[config.mk]
export PLATFORM = asap7
export DESIGN_NAME = tx_arbiter_flat
export DESIGN_NICKNAME = d
export VERILOG_FILES = /design/src/rtl/tx_arbiter_pkg.sv /design/src/rtl/tx_arbiter_if.sv /design/src/rtl/tx_arbiter_rr_pick.sv /design/src/rtl/tx_arbiter.sv /design/src/flat_wrapper.sv
export SDC_FILE = /design/constraint.sdc
export NUM_CORES = 1
export LEC_CHECK = 0
export ABC_AREA = 1
export CAP_MARGIN = 20
export CORE_MARGIN = 1
export CORE_UTILIZATION = 57
export CORNER = TC
export DETAILED_ROUTE_END_ITERATION = 8
export DONT_BUFFER_PORTS = 1
export GPL_TIMING_DRIVEN = 0
export PLACE_DENSITY = 0.82
export SLEW_MARGIN = 20
export SYNTH_ARGS = -nofsm -noshare
export SYNTH_HDL_FRONTEND = slang
export SYNTH_SLANG_ARGS = --single-unit
[constraint.sdc]
# times in ps, capacitances in fF
create_clock -name sysclk -period 254 [get_ports sysclk]
set_input_delay 38.1 -clock sysclk [delete_from_list [all_inputs] [get_ports sysclk]]
set_output_delay 38.1 -clock sysclk [all_outputs]
set_load 3 [all_outputs]
[src/rtl/tx_arbiter_pkg.sv]
// Shared definitions for the transmitter arbiter: FSM encoding, source count and indices,
// and the round-robin pointer advance helper.
package tx_arbiter_pkg;

    localparam int N_SRC     = 3;
    localparam int SRC_KEY   = 0;
    localparam int SRC_WORD  = 1;
    localparam int SRC_TWEET = 2;

    typedef enum logic [1:0] {
        IDLE      = 2'd0,
        LAUNCH    = 2'd1,
        WAIT_BUSY = 2'd2,
        WAIT_DONE = 2'd3
    } arb_state_e;

    // Pointer moves to the source just after the winner, wrapping at N_SRC.
    function automatic logic [1:0] next_ptr(input logic [N_SRC-1:0] winner);
        logic [1:0] p;
        p = 2'd0;
        if (winner[SRC_KEY])  p = 2'd1;
        if (winner[SRC_WORD]) p = 2'd2;
        if (winner[SRC_TWEET]) p = 2'd0;
        return p;
    endfunction

endpackage

[src/rtl/tx_arbiter_if.sv]
// Source-side and transmitter-side signals of the arbiter. With ARB_STATS_EN defined the
// per-source grant counters are added.
interface tx_arbiter_if
`ifdef ARB_STATS_EN
    #(parameter int STAT_W = 8)
`endif
    ;
    logic [2:0] en;
    logic [2:0] req_start;
    logic [7:0] req_data0;
    logic [7:0] req_data1;
    logic [7:0] req_data2;
    logic       tx_busy;
    logic [7:0] tx_data;
    logic       tx_start;
    logic [2:0] grant;
    logic [2:0] pending;
    logic [2:0] drop;
    logic       timeout_err;
`ifdef ARB_STATS_EN
    logic [STAT_W-1:0] grant_cnt0;
    logic [STAT_W-1:0] grant_cnt1;
    logic [STAT_W-1:0] grant_cnt2;

    modport master (
        input  en, req_start, req_data0, req_data1, req_data2, tx_busy,
        output tx_data, tx_start, grant, pending, drop, timeout_err,
        output grant_cnt0, grant_cnt1, grant_cnt2
    );
    modport slave (
        output en, req_start, req_data0, req_data1, req_data2, tx_busy,
        input  tx_data, tx_start, grant, pending, drop, timeout_err,
        input  grant_cnt0, grant_cnt1, grant_cnt2
    );
`else
    modport master (
        input  en, req_start, req_data0, req_data1, req_data2, tx_busy,
        output tx_data, tx_start, grant, pending, drop, timeout_err
    );
    modport slave (
        output en, req_start, req_data0, req_data1, req_data2, tx_busy,
        input  tx_data, tx_start, grant, pending, drop, timeout_err
    );
`endif
endinterface

[src/rtl/tx_arbiter_rr_pick.sv]
// Combinational round-robin picker: first requesting source at or above ptr, wrapping.
module rr_pick
    import tx_arbiter_pkg::*;
(
    input  logic [N_SRC-1:0] req,
    input  logic [1:0]       ptr,
    output logic [N_SRC-1:0] gnt,
    output logic             any
);

    always_comb begin
        logic [1:0] idx;
        gnt = '0;
        idx = 2'd0;
        for (int k = 0; k < N_SRC; k++) begin
            idx = 2'((int'(ptr) + k) % N_SRC);
            if (gnt == '0 && req[idx]) begin
                gnt[idx] = 1'b1;
            end
        end
        any = |req;
    end

endmodule

[src/rtl/tx_arbiter.sv]
// Round-robin arbiter sharing one byte-serial transmitter between three sources, with
// per-source holding registers and a launch timeout. ARB_STATS_EN adds grant counters.
module tx_arbiter
    import tx_arbiter_pkg::*;
#(
    parameter int BUSY_TIMEOUT = 16
`ifdef ARB_STATS_EN
    ,
    parameter int STAT_W = 8
`endif
) (
    input  logic         sysclk,
    input  logic         reset,
    tx_arbiter_if.master bus
);

    localparam int TMR_W = $clog2(BUSY_TIMEOUT);

    arb_state_e       state_q, state_d;
    logic [N_SRC-1:0] pending_q, pending_d;
    logic [N_SRC-1:0] drop_q, drop_d;
    logic [N_SRC-1:0] grant_q, grant_d;
    logic [N_SRC-1:0] winner_q, winner_d;
    logic [7:0]       hold_q [N_SRC];
    logic [7:0]       hold_d [N_SRC];
    logic [7:0]       tx_data_q, tx_data_d;
    logic             tx_start_q, tx_start_d;
    logic             timeout_q, timeout_d;
    logic [TMR_W-1:0] timer_q, timer_d;
    logic [1:0]       rr_q, rr_d;

    logic [7:0]       req_data [N_SRC];
    logic [N_SRC-1:0] pick_gnt;
    logic [N_SRC-1:0] consume;
    logic             pick_any;

    assign req_data[SRC_KEY]   = bus.req_data0;
    assign req_data[SRC_WORD]  = bus.req_data1;
    assign req_data[SRC_TWEET] = bus.req_data2;

    rr_pick u_pick (
        .req (pending_q & bus.en),
        .ptr (rr_q),
        .gnt (pick_gnt),
        .any (pick_any)
    );

    assign consume = (state_q == LAUNCH) ? winner_q : '0;

    always_comb begin
        state_d    = state_q;
        pending_d  = pending_q;
        hold_d     = hold_q;
        drop_d     = '0;
        grant_d    = grant_q;
        winner_d   = winner_q;
        tx_data_d  = tx_data_q;
        tx_start_d = 1'b0;
        timeout_d  = 1'b0;
        timer_d    = timer_q;
        rr_d       = rr_q;

        // A byte arriving while its predecessor is being launched refills the slot.
        for (int i = 0; i < N_SRC; i++) begin
            if (!bus.en[i]) begin
                pending_d[i] = 1'b0;
            end else if (bus.req_start[i]) begin
                if (!pending_q[i] || consume[i]) begin
                    hold_d[i]    = req_data[i];
                    pending_d[i] = 1'b1;
                end else begin
                    drop_d[i] = 1'b1;
                end
            end else if (consume[i]) begin
                pending_d[i] = 1'b0;
            end
        end

        case (state_q)
            IDLE: begin
                if (pick_any) begin
                    winner_d = pick_gnt;
                    state_d  = LAUNCH;
                end
            end
            LAUNCH: begin
                for (int i = 0; i < N_SRC; i++) begin
                    if (winner_q[i]) tx_data_d = hold_q[i];
                end
                tx_start_d = 1'b1;
                grant_d    = winner_q;
                timer_d    = '0;
                state_d    = WAIT_BUSY;
            end
            WAIT_BUSY: begin
                if (bus.tx_busy) begin
                    state_d = WAIT_DONE;
                end else if (timer_q == TMR_W'(BUSY_TIMEOUT - 1)) begin
                    timeout_d = 1'b1;
                    grant_d   = '0;
                    rr_d      = next_ptr(winner_q);
                    state_d   = IDLE;
                end else begin
                    timer_d = timer_q + TMR_W'(1);
                end
            end
            WAIT_DONE: begin
                if (!bus.tx_busy) begin
                    grant_d = '0;
                    rr_d    = next_ptr(winner_q);
                    state_d = IDLE;
                end
            end
            default: state_d = IDLE;
        endcase
    end

    always_ff @(posedge sysclk or posedge reset) begin
        if (reset) begin
            state_q    <= IDLE;
            pending_q  <= '0;
            drop_q     <= '0;
            grant_q    <= '0;
            winner_q   <= '0;
            tx_data_q  <= '0;
            tx_start_q <= 1'b0;
            timeout_q  <= 1'b0;
            timer_q    <= '0;
            rr_q       <= 2'd0;
            for (int i = 0; i < N_SRC; i++) hold_q[i] <= '0;
        end else begin
            state_q    <= state_d;
            pending_q  <= pending_d;
            drop_q     <= drop_d;
            grant_q    <= grant_d;
            winner_q   <= winner_d;
            tx_data_q  <= tx_data_d;
            tx_start_q <= tx_start_d;
            timeout_q  <= timeout_d;
            timer_q    <= timer_d;
            rr_q       <= rr_d;
            for (int i = 0; i < N_SRC; i++) hold_q[i] <= hold_d[i];
        end
    end

    assign bus.tx_data     = tx_data_q;
    assign bus.tx_start    = tx_start_q;
    assign bus.grant       = grant_q;
    assign bus.pending     = pending_q;
    assign bus.drop        = drop_q;
    assign bus.timeout_err = timeout_q;

`ifdef ARB_STATS_EN
    logic [STAT_W-1:0] cnt_q [N_SRC];
    logic [STAT_W-1:0] cnt_d [N_SRC];

    // Only completed transfers count; a timeout leaves the counters alone.
    always_comb begin
        cnt_d = cnt_q;
        if (state_q == WAIT_DONE && !bus.tx_busy) begin
            for (int i = 0; i < N_SRC; i++) begin
                if (winner_q[i]) cnt_d[i] = cnt_q[i] + STAT_W'(1);
            end
        end
    end

    always_ff @(posedge sysclk or posedge reset) begin
        if (reset) begin
            for (int i = 0; i < N_SRC; i++) cnt_q[i] <= '0;
        end else begin
            for (int i = 0; i < N_SRC; i++) cnt_q[i] <= cnt_d[i];
        end
    end

    assign bus.grant_cnt0 = cnt_q[SRC_KEY];
    assign bus.grant_cnt1 = cnt_q[SRC_WORD];
    assign bus.grant_cnt2 = cnt_q[SRC_TWEET];
`endif

endmodule
[src/flat_wrapper.sv]
// flat-port wrapper written by rule: the top's interface ports become plain ports
module tx_arbiter_flat import tx_arbiter_pkg::*;
#(
    parameter int BUSY_TIMEOUT = 16

)
  (sysclk, reset, bus_en, bus_req_start, bus_req_data0, bus_req_data1, bus_req_data2, bus_tx_busy, bus_tx_data, bus_tx_start, bus_grant, bus_pending, bus_drop, bus_timeout_err);
  tx_arbiter_if bus_i ();
  input  logic sysclk;
  input  logic reset;
  input wire logic [$bits(bus_i.en)-1:0] bus_en;
  input wire logic [$bits(bus_i.req_start)-1:0] bus_req_start;
  input wire logic [$bits(bus_i.req_data0)-1:0] bus_req_data0;
  input wire logic [$bits(bus_i.req_data1)-1:0] bus_req_data1;
  input wire logic [$bits(bus_i.req_data2)-1:0] bus_req_data2;
  input wire logic [$bits(bus_i.tx_busy)-1:0] bus_tx_busy;
  output wire logic [$bits(bus_i.tx_data)-1:0] bus_tx_data;
  output wire logic [$bits(bus_i.tx_start)-1:0] bus_tx_start;
  output wire logic [$bits(bus_i.grant)-1:0] bus_grant;
  output wire logic [$bits(bus_i.pending)-1:0] bus_pending;
  output wire logic [$bits(bus_i.drop)-1:0] bus_drop;
  output wire logic [$bits(bus_i.timeout_err)-1:0] bus_timeout_err;
  assign bus_i.en = bus_en;
  assign bus_i.req_start = bus_req_start;
  assign bus_i.req_data0 = bus_req_data0;
  assign bus_i.req_data1 = bus_req_data1;
  assign bus_i.req_data2 = bus_req_data2;
  assign bus_i.tx_busy = bus_tx_busy;
  assign bus_tx_data = bus_i.tx_data;
  assign bus_tx_start = bus_i.tx_start;
  assign bus_grant = bus_i.grant;
  assign bus_pending = bus_i.pending;
  assign bus_drop = bus_i.drop;
  assign bus_timeout_err = bus_i.timeout_err;
  tx_arbiter #(.BUSY_TIMEOUT(BUSY_TIMEOUT)) u_core (.sysclk(sysclk), .reset(reset), .bus(bus_i));
endmodule
Word level (Yosys, flattened, before mapping) --
Cells that the tools add are included.
Storage, ports and cells: input bits 33, flip-flop bits (word level) 54, output and inout bits 19
Operators by class: $lt $le $gt $ge 6, eq/ne operators 16, bitwise logic cells 3, reduce and logical (&&, ||, !) cells 31, muxes and demuxes 63, $add $sub $neg 3, div/mod/pow operators 3
Operator list (number):
- $mod 32x3->32 const B | 2
- $mod 3x3->32 const B | 1
- $mux 1 | 32
- $mux 8 | 3
- $mux 3 | 7
- $mux 2 | 9
- $reduce_and 3->1 | 5
- $ne 3x2->1 const B | 4
- $reduce_and 2->1 | 5
- $lt 2x3->1 const B | 3
- $ne 3x1->1 const B | 3
- $pmux 3 s3 | 1
- $mux 4 | 2
- $pmux 2 s4 | 1
- $pmux 4 s2 | 1
- $reduce_and 4->1 | 2
- $bmux 1 s2 | 3
- $demux 1 s2 | 3
- $ge 2x1->1 const B | 3
- $logic_not 3->1 | 2
- $ne 2x2->1 const B | 3
- $or 3x3->3 | 2
- $reduce_bool 3->1 | 2
- $logic_and 1x1->1 | 5
- 14 further kinds | 21

Logic depth before layout (Yosys ltp) --
Gate-level depths: netlist (run 1).
depth in word-level cells 12, depth in mapped cells 9

Modules after synthesis --
A second synthesis (run 1) with hierarchy kept.
Unflattened totals: cells, all modules 331, area total of the unflattened synthesis 47.166 µm²
By module, submodules not included:
- tx_arbiter | instances 1, area each 44.032 µm², cells each 300
- rr_pick | instances 1, area each 3.135 µm², cells each 31

Worst setup path after synthesis (run 1) --
OpenSTA, ideal clock, no wires.
path kind register -> register, start reg u_core.state_q[1], end reg u_core.hold_q[7] (netlist name), data arrival time 238.7 ps, clock period less this slack 257.4 ps, path buffers 3, library setup time 18.7 ps, path slack -3.4 ps, stages on the path, launching flop included 10, cell sequence DFFASRHQNx1 INVx3 NOR2x2 BUFx12f AO21x1 AND3x1 BUFx6f BUFx12f NOR2x1 AO21x2
On the way: longest elaborated chain between the ends 4
RTL lines:
- start, declared | RTL line tx_arbiter.sv:19 | arb_state_e state_q, state_d;
- start signal, assigned | RTL line tx_arbiter.sv:132 | state_q <= state_d;
- $eq 2x1->1 | RTL line tx_arbiter.sv:48 | assign consume = (state_q == LAUNCH) ? winner_q : '0;
- $mux 3 | RTL line tx_arbiter.sv:48
- $logic_or 1x1->1 | RTL line tx_arbiter.sv:68 | if (!pending_q[i] || consume[i]) begin
- $reduce_and 3->1 (no line)
- end, declared | RTL line tx_arbiter.sv:24 | logic [7:0] hold_q [N_SRC];
Every way passes these cells. A chain may end at the register's enable or synchronous reset.

Worst setup path in the final report (run 1) --
start reg u_core.state_q[1], end reg u_core.hold_q[1] (netlist name)
The elaborated chain is that of the path after synthesis.

==> results of run 1 <==
-- synthesized netlist by cell type, types with 2 or more instances --
library cell	number
OR3x1	3
OR5x1	2
AND4x1	2
AO21x2	2
AO221x1	8
NAND2x1	17
AND3x1	9
INVx1	58
AO21x1	40
DFFASRHQNx1	54
BUFx3	4
AOI21x1	5
NOR3x1	2
OAI21x1	7
INVx2	2
BUFx12f	3
NOR2x1	55
AND2x2	7
AO22x1	3
BUFx6f	2
-- worst max-delay path, delay by kind of cell (launching register included) --
family	cells	cell delay, ps
simple gates	3	46
compound gates	2	41
buf+inv	4	83
flops	1	83
-- where the power goes --
part | internal, uW | switching (uW)
sequential | 337 | 72.7
clock | 38.5 | 85.8
combinational | 290 | 317
-- layer usage --
metal	vias to the layer above	global-route usage [%]	wire, um
M6	0	0	0
M7	-	0	0
M5	0	2.22	22
M4	35	2.90	97
M2	1707	21.0	295
M1	1191	-	-
M3	248	21.0	480
-- worst min path at each step --
stage,start,endpoint,slack [ps],depth (start not counted)
3_3_place_gp,bus_en[1],u_core.bus.drop[1]$_DFF_PP0_,41,1
4_1_cts,bus_en[1],u_core.winner_q[2]$_DFFE_PP0P_,0.2,4
5_1_grt,bus_req_start[2],u_core.bus.drop[2]$_DFF_PP0_,1,3
6_report,bus_req_data0[7],u_core.hold_q[23]$_DFFE_PP0P_,1,3
3_5_place_dp,reset,u_core.bus.tx_data[7]$_DFFE_PP0P_,30,1
2_1_floorplan,bus_en[0],u_core.bus.drop[0]$_DFF_PP0_,40,1
-- flip-flops by register name, summed over array words and instances (netlist names) --
name,cells
u_core.bus.pending,3
u_core.bus.timeout_err,1
u_core.bus.grant,3
u_core.winner_q,3
u_core.bus.drop,3
u_core.bus.tx_start,1
u_core.hold_q,24
u_core.rr_q,2
u_core.bus.tx_data,8
u_core.state_q,2
u_core.timer_q,4
-- logic make-up (layout without fill, tap and decap cells) --
group	Yosys count	count (layout)	synth area share [%]
flip-flops	54	54	50.0
AND/OR/NAND/NOR	100	100	22.3
other	1	54	0.107
AO/OA/AOI/OAI	68	68	17.2
buffers and inverters	71	179	10.3
-- through the flow --
step	util, %	instance area, um^2	cells	hold slack, ps
finish	79.9	56.3	517	1.04
floorplan	-	43.4	347	40.4
detailed placement	64.9	45.8	411	29.7
global placement	64.1	45.2	409	40.7
CTS	77.2	54.4	508	0.177
global route	79.9	56.3	517	1.18
-- final cells by class --
cell class	count	area (um^2)
Multi-Input combinational cell	168	17.4
Clock buffer	6	0.539
Clock inverter	2	0.204
Timing Repair Buffer	101	9.21
Sequential cell	54	20.5
Tap cell	62	1.81
Fill cell	293	14.2
Tie cell	54	2.36
Inverter	61	2.83
Buffer	9	1.53
-- repair_timing --
| item | CTS | global route |
|---|---|---|
| resized for setup | 23 | 25 |
| pin swaps | 11 | 7 |
| setup endpoints to repair | 39 | 38 |
| hold endpoints to repair | 89 | 1 |
| hold buffers | 66 | 1 |
| gates cloned | 3 | 2 |
| setup buffers | 21 | 6 |
==> impl_metrics.ini, run 1 <==
[worst_setup_path]
worst-setup-path-type = reg2reg
worstSetupEndpointType = register
path_cells = INVx3 > NOR2x2 > BUFx12f > AO21x1 > AND3x1 > BUFx6f > BUFx12f > NOR2x1 > AO21x1
worstPathRequired_ps = 299
endpoint = u_core.hold_q[1]$_DFFE_PP0P_
cp_slowest_cell = DFFASRHQNx1
r2r_cells = 9
worstSetupStartpoint = u_core.state_q[1]$_DFFE_PP0P_
cp-start-kind = register
crit_path_max_incr_delay_ps = 83
r2r-start = u_core.state_q[1]$_DFFE_PP0P_
critPathMaxFanout = 5
cp.arrival_ps = 318
reg2reg_slack_ps = -19
r2r_end = u_core.hold_q[1]$_DFFE_PP0P_

[routing]
drc = 0
routedWlPerCell_um = 1.73
drtPass1Iterations = 3
routed_wl_um = 896
vias_per_cell = 6.15
drtAntennaViolNets = 0
vias = 3181
first_iter_violations = 76

[logic_synthesis]
synth_area_leader_cell = DFFASRHQNx1
synthDominantCellAreaShare_pct = 50.0
synth_area_um2 = 40.9
yosysWarnings = 1
yosysSeqAreaShare_pct = 50.0
synth_top_cells_by_area = DFFASRHQNx1 (50%), NOR2x1 (12%), AO21x1 (8.6%)
synth_cell_types = 29
ys_seq_elements = 54
synthArstFlopShare_pct = 100
avgSynthCellArea_um2 = 0.139
synth_flop_cell = DFFASRHQNx1
netlist_instances = 294

[place]
place_ws_ps = -17.6
portBuffers = 0
place_congestion = 0.544
dp_hpwl_um = 548

[timing]
setup_violations = 36
setup_tns_ps = -381
setup_ws_ps = -19.4
max-slew-margin-rel_pct = 80.7
fmax_mhz = 3660
hold_viol_final = 0
period_minus_slack_ps = 273
final_max_slew_viol_count = 0
rsz0062_at_grt = yes
worst_pin_slew_ps = 61.7
skew_ps = 9.31
timing.final.crit_share_pct = 108

[power_and_ir_drop]
p_total_uw = 1140
leakage_uw = 0.0407
ir_drop_v = 0.00516
powerDensity_mw_per_mm2 = 20200

[clock_tree]
cts_tree = built
cts_sinks = 54
htree_levels = 2
cts_root_buf = BUFx2
insertion_delay_ps = 63
clockBufferDepth = 2
numCtsBuffers = 5
clk_pin_slew_ps = 56

[hold_path]
holdCritPathClass = in2reg

[layout]
final_nets = 487
final_cell_mix = BUFx2 (72), INVx1 (54), DFFASRHQNx1 (54), TIEHIx1 (54), NOR2x1 (41)
area_growth_pct = 37.7
final_common_cell = BUFx2
diodes = 0
drive_above_1_share_pct = 34.7

[run_status]
violations = negative setup slack
status = finished with violations

[floorplan]
die_area_um2 = 110
num_rows = 31
die_x_um = 10.5
io_pins = 52
start_util_pct = 58.0
core-area_um2 = 70.5
fp.dieH_um = 10.5

[global_route]
grtUsageTotal_pct = 9.68
grt_max_degree = 27
grt_pass1_vias = 2952
grt_pass1_wl_um = 1370
overflow = 0

[job]
cap_violations = 0
No activity file was read; power rests on OpenSTA's default activity.
==> run 2: changes to the inputs <==
--- a/config.mk
+++ b/config.mk
@@ -7,13 +7,15 @@
 export LEC_CHECK = 0
 export ABC_AREA = 1
 export CAP_MARGIN = 20
+export CELL_PAD_IN_SITES_DETAIL_PLACEMENT = 1
+export CELL_PAD_IN_SITES_GLOBAL_PLACEMENT = 2
 export CORE_MARGIN = 1
-export CORE_UTILIZATION = 57
+export CORE_UTILIZATION = 37
 export CORNER = TC
 export DETAILED_ROUTE_END_ITERATION = 8
 export DONT_BUFFER_PORTS = 1
-export GPL_TIMING_DRIVEN = 0
-export PLACE_DENSITY = 0.82
+export PLACE_DENSITY = 0.8
+export SKIP_CTS_REPAIR_TIMING = 1
 export SLEW_MARGIN = 20
 export SYNTH_ARGS = -nofsm -noshare
 export SYNTH_HDL_FRONTEND = slang
==> run 2 against run 1 <==
  * The flow now finishes without violations
  * Critical path depth decreased by 2
  * Cell area decreased by 7.3%
  * Utilization decreased by 31 points
  * Fmax increased by 8.5%
  * Sequential power about the same
==> impl_metrics.ini, run 2 (synthesis results as in run 1) <==
[run_status]
status = complete, no violations

[clock_tree]
clk_pin_slew_ps = 49
numCtsBuffers = 5
cts_root_buf = BUFx2
cts_tree = built
htree_levels = 2
cts_sinks = 54
insertion_delay_ps = 59
clockBufferDepth = 2

[timing]
setup_tns_ps = 0
fmax_mhz = 3970
period_minus_slack_ps = 252
max-slew-margin-rel_pct = 59.9
skew_ps = 6.88
hold_viol_final = 0
hold_ws_ps = 0.918
timing.final.crit_share_pct = 99.2
setup_violations = 0
worst_pin_slew_ps = 128
final_max_slew_viol_count = 0
rsz0062_at_grt = yes

[worst_setup_path]
path_cells = INVx3 > NOR2x2 > AO21x1 > AND3x1 > BUFx6f > NOR2x1 > AO21x1
cp_slowest_cell = DFFASRHQNx1
critical-path-top-delay-family = flip-flops
crit_path_max_incr_delay_ps = 86
worstPathRequired_ps = 294
r2r_cells = 7
worstSetupEndpointType = register
critPathMaxFanout = 17
cp-start-kind = register
critPathBufInv = 2
reg2reg_slack_ps = 2
r2r-start = u_core.state_q[1]$_DFFE_PP0P_
cp.arrival_ps = 292
worst-setup-path-type = reg2reg
r2r_end = u_core.hold_q[0]$_DFFE_PP0P_
cpMostUsedCell = AO21x1

[floorplan]
die_area_um2 = 157
io_pins = 52
fp.dieH_um = 12.5
die_x_um = 12.5
start_util_pct = 38.1
num_rows = 38
core-area_um2 = 107

[routing]
vias_per_cell = 5.65
drtAntennaViolNets = 0
drtPass1Iterations = 3
first_iter_violations = 63
drc = 0
wl_m2_um = 363
vias = 2888
m4_length_um = 67
routedWlPerCell_um = 1.71
routed_wl_um = 874
highest_layer = M5
wl_m3_um = 418

[job]
cap_violations = 0

[power_and_ir_drop]
powerDensity_mw_per_mm2 = 19800
leakage_uw = 0.0332
ir_drop_v = 0.00562

[layout]
final_nets = 468
final_common_cell = BUFx2
area_growth_pct = 27.6
drive_above_1_share_pct = 27.6
largest-register = u_core.hold_q
final_cell_mix = BUFx2 (68), INVx1 (57), DFFASRHQNx1 (54), TIEHIx1 (54), NOR2x1 (53)
utilization_pct = 48.6
largest_reg_flops = 24
diodes = 0
final_cell_area_um2 = 52.2

[place]
dp_hpwl_um = 604
place_congestion = 0.558
dpl-instance-area_um2 = 46.0
portBuffers = 0

[hold_path]
holdCritPathClass = in2async

[global_route]
grtUsageTotal_pct = 6.05
grt_max_degree = 30
overflow = 0
grt_pass1_vias = 2445
grt_pass1_wl_um = 1200
[run 2: stage by stage]
stage | instances | worst slack [ps] | total power, uW
after floorplan | 347 | -3.10 | 820
after global placement | 431 | 12.3 | 872
after detailed placement | 431 | 4.30 | 879
after CTS | 438 | -4.05 | 986
after global routing | 511 | -4.10 | 1080
final | 511 | 1.96 | 1030
[run 2: worst register-to-register path: cells and delay by family, from the launching register on]
kind                   cells  stage delay [ps]
AND/OR/NAND/NOR            3               55
flip-flops                 1               86
buffers and inverters      2               48
AO/OA/AOI/OAI              2               47
[run 2: power by group]
part           internal (uW)  total [uW]  switching [uW]
clock network           35.2         111            76.3
registers                337         408            70.6
logic                    232         514             282
[run 2: layout make-up]
type,count,area (um^2)
fill,768,55.2
sequential,54,20.5
multi-input combinational,168,16.4
timing repair buffer,91,7.39
inverter,61,2.78
tie,54,2.36
tap,76,2.22
clock buffer,6,0.539
clock inverter,1,0.0729
[run 2: worst max-delay path by stage]
stage	endpoint	from	slack, ps	cells after the start
after detailed placement	u_core.bus.tx_data[7]$_DFFE_PP0P_	u_core.state_q[1]$_DFFE_PP0P_	4	8
after CTS	u_core.bus.tx_data[7]$_DFFE_PP0P_	u_core.state_q[1]$_DFFE_PP0P_	-4	8
after floorplan	u_core.hold_q[7]$_DFFE_PP0P_	u_core.state_q[1]$_DFFE_PP0P_	-3	9
after global routing	u_core.hold_q[0]$_DFFE_PP0P_	u_core.state_q[1]$_DFFE_PP0P_	-4	7
final	u_core.hold_q[0]$_DFFE_PP0P_	u_core.state_q[1]$_DFFE_PP0P_	2	7
after global placement	u_core.timer_q[1]$_DFFE_PP0P_	u_core.timer_q[2]$_DFFE_PP0P_	12	8
[run 2: per-layer routing]
metal  vias to the layer above  track usage [%]
M1                        1152                -
M3                         123             10.7
M6                           0                0
M7                           -                0
M5                           0             1.67
M4                          25             2.68
M2                        1588             14.9
==> run 3: changes to the inputs <==
--- a/config.mk
+++ b/config.mk
@@ -10,11 +10,12 @@
 export CELL_PAD_IN_SITES_DETAIL_PLACEMENT = 1
 export CELL_PAD_IN_SITES_GLOBAL_PLACEMENT = 2
 export CORE_MARGIN = 1
-export CORE_UTILIZATION = 37
+export CORE_UTILIZATION = 45
 export CORNER = TC
+export CTS_CLUSTER_SIZE = 14
 export DETAILED_ROUTE_END_ITERATION = 8
 export DONT_BUFFER_PORTS = 1
-export PLACE_DENSITY = 0.8
+export PLACE_DENSITY = 0.91
 export SKIP_CTS_REPAIR_TIMING = 1
 export SLEW_MARGIN = 20
 export SYNTH_ARGS = -nofsm -noshare
==> constraint.sdc (replaced) <==
# times in ps, capacitances in fF
create_clock -name sysclk -period 320 [get_ports sysclk]
set_input_delay 48 -clock sysclk [delete_from_list [all_inputs] [get_ports sysclk]]
set_output_delay 48 -clock sysclk [all_outputs]
set_load 3 [all_outputs]
==> run 3 against run 2 <==
  * Non-clock buffer count fell by 24
  * Power fell by 23%
  * Die area fell by 15%
  * Cell area fell by 4.4%
  * Clock power fell by 15%
  * Largest power group unchanged
==> impl_metrics.ini, run 3 (synthesis results as in run 1) <==
[timing]
final_max_slew_viol_count = 0
worst_pin_slew_ps = 71.8
fmax_mhz = 3370
period_minus_slack_ps = 297
timing.final.crit_share_pct = 92.7
skew_ps = 7.47
setup_tns_ps = 0
rsz0062_at_grt = no
max-slew-margin-rel_pct = 77.6
setup_violations = 0
hold_viol_final = 0

[worst_setup_path]
cpMostUsedCell = AO21x1
r2r-start = u_core.state_q[0]$_DFFE_PP0P_
reg2reg_slack_ps = 23
r2r_cells = 7
path_cells = NOR2x2 > AO21x1 > AND3x1 > BUFx3 > NOR2x1 > AO21x1 > BUFx2
crit_path_max_incr_delay_ps = 94
worstPathRequired_ps = 365
cp.arrival_ps = 342
worstSetupEndpointType = register
r2r_end = u_core.hold_q[8]$_DFFE_PP0P_
critPathMaxFanout = 16
cp-start-kind = register
cp_slowest_cell = DFFASRHQNx1
worst-setup-path-type = reg2reg

[floorplan]
core-area_um2 = 89.8
num_rows = 35
die_x_um = 11.5
start_util_pct = 45.6
io_pins = 52
die_area_um2 = 133
fp.dieH_um = 11.5

[routing]
first_iter_violations = 64
drtAntennaViolNets = 0
vias = 2770
routedWlPerCell_um = 1.64
drtPass1Iterations = 4
routed_wl_um = 791
vias_per_cell = 5.76
drc = 0

[layout]
final_cell_mix = BUFx2 (65), INVx1 (57), NOR2x1 (55)
fin_cells = 481
diodes = 0
largest_reg_flops = 24
final_common_cell = BUFx2
final_nets = 444
area_growth_pct = 22.0
final-seq-area_um2 = 20.5
drive_above_1_share_pct = 21.9
multi_input_area_um2 = 16.2
largest-register = u_core.hold_q
fillers = 668

[hold_path]
holdCritPathClass = in2reg
min_to = u_core.bus.pending[0]$_DFFE_PP0P_
hp-start = bus_en[0]
hold_path_depth = 2

[clock_tree]
cts_tree = built
clk_pin_slew_ps = 49
insertion_delay_ps = 59
clockBufferDepth = 2
numCtsBuffers = 5
htree_levels = 2
cts_sinks = 54
cts_root_buf = BUFx2

[place]
portBuffers = 0
place_congestion = 0.551
dpl.cell_count = 412
dp_hpwl_um = 556

[run_status]
status = complete, no violations

[power_and_ir_drop]
powerDensity_mw_per_mm2 = 16000
leakage_uw = 0.0298
ir_drop_v = 0.00397

[global_route]
overflow = 0
grtUsageTotal_pct = 6.60
grt_pass1_wl_um = 1150
grt_max_degree = 55
grt_pass1_vias = 2434

[job]
cap_violations = 0
-- run 3: changes by cell type in the layout (fill, tap and decap cells not counted), moves of 2 or more --
cell / previous run / this run
AND3x1: 6 / 9
AND3x2: 3 / 0
BUFx16f: 0 / 2
BUFx2: 68 / 65
BUFx3: 22 / 5
BUFx6f: 6 / 0
NOR2x1: 53 / 55
NOR2x2: 3 / 1
-- run 3: worst max-delay path by stage --
stage | cells past startpoint | startpoint | endpoint | slack (ps)
CTS | 7 | u_core.state_q[1]$_DFFE_PP0P_ | u_core.hold_q[8]$_DFFE_PP0P_ | 44
finish | 7 | u_core.state_q[0]$_DFFE_PP0P_ | u_core.hold_q[8]$_DFFE_PP0P_ | 23
floorplan | 9 | u_core.state_q[1]$_DFFE_PP0P_ | u_core.hold_q[7]$_DFFE_PP0P_ | 63
global placement | 7 | u_core.bus.pending[1]$_DFFE_PP0P_ | u_core.winner_q[1]$_DFFE_PP0P_ | 47
global route | 8 | u_core.state_q[1]$_DFFE_PP0P_ | u_core.hold_q[8]$_DFFE_PP0P_ | 13
detailed placement | 7 | u_core.bus.pending[1]$_DFFE_PP0P_ | u_core.winner_q[1]$_DFFE_PP0P_ | 46
-- run 3: stage by stage --
step,utilization [%],cell area (um^2),total power (uW),setup WS [ps],hold slack (ps)
finish,55.6,49.9,797,23.3,3.72
global route,55.6,49.9,831,13.0,1.38
CTS,50.0,44.9,761,43.7,-22.4
detailed placement,49.3,44.2,671,46.1,51.0
global placement,49.3,44.2,666,46.5,50.8
floorplan,-,43.2,649,62.6,50.3
-- run 3: worst max-delay path: cells and delay by family, from the launching register on --
family          cells  cell delay [ps]
simple gates        3               78
compound gates      2               54
flops               1               94
buf+inv             2               51
-- run 3: cell type report --
class                           instances  area share [%]
Multi-Input combinational cell        168            32.4
Tap cell                               70            4.09
Inverter                               61            5.49
Clock buffer                            6            1.14
Sequential cell                        54            41.0
Tie cell                               54            4.73
Clock inverter                          1           0.234
Timing Repair Buffer                   67            10.9
-- run 3: power breakdown --
group,total [uW],switching (uW),internal (uW),leakage (uW)
combinational,374,209,165,0.0201
clock,94.6,63.0,31.6,0.000801
sequential,329,61.1,268,0.00895
-- run 3: per-layer routing --
layer	up-vias	global-route usage (%)	part of all wire, %	wire (um)
M7	-	0	0	0
M1	1104	-	-	-
M3	126	11.0	45	357
M5	0	2.60	3.4	27
M4	27	3.08	7.8	62
M6	0	0	0	0
M2	1513	16.3	43	343
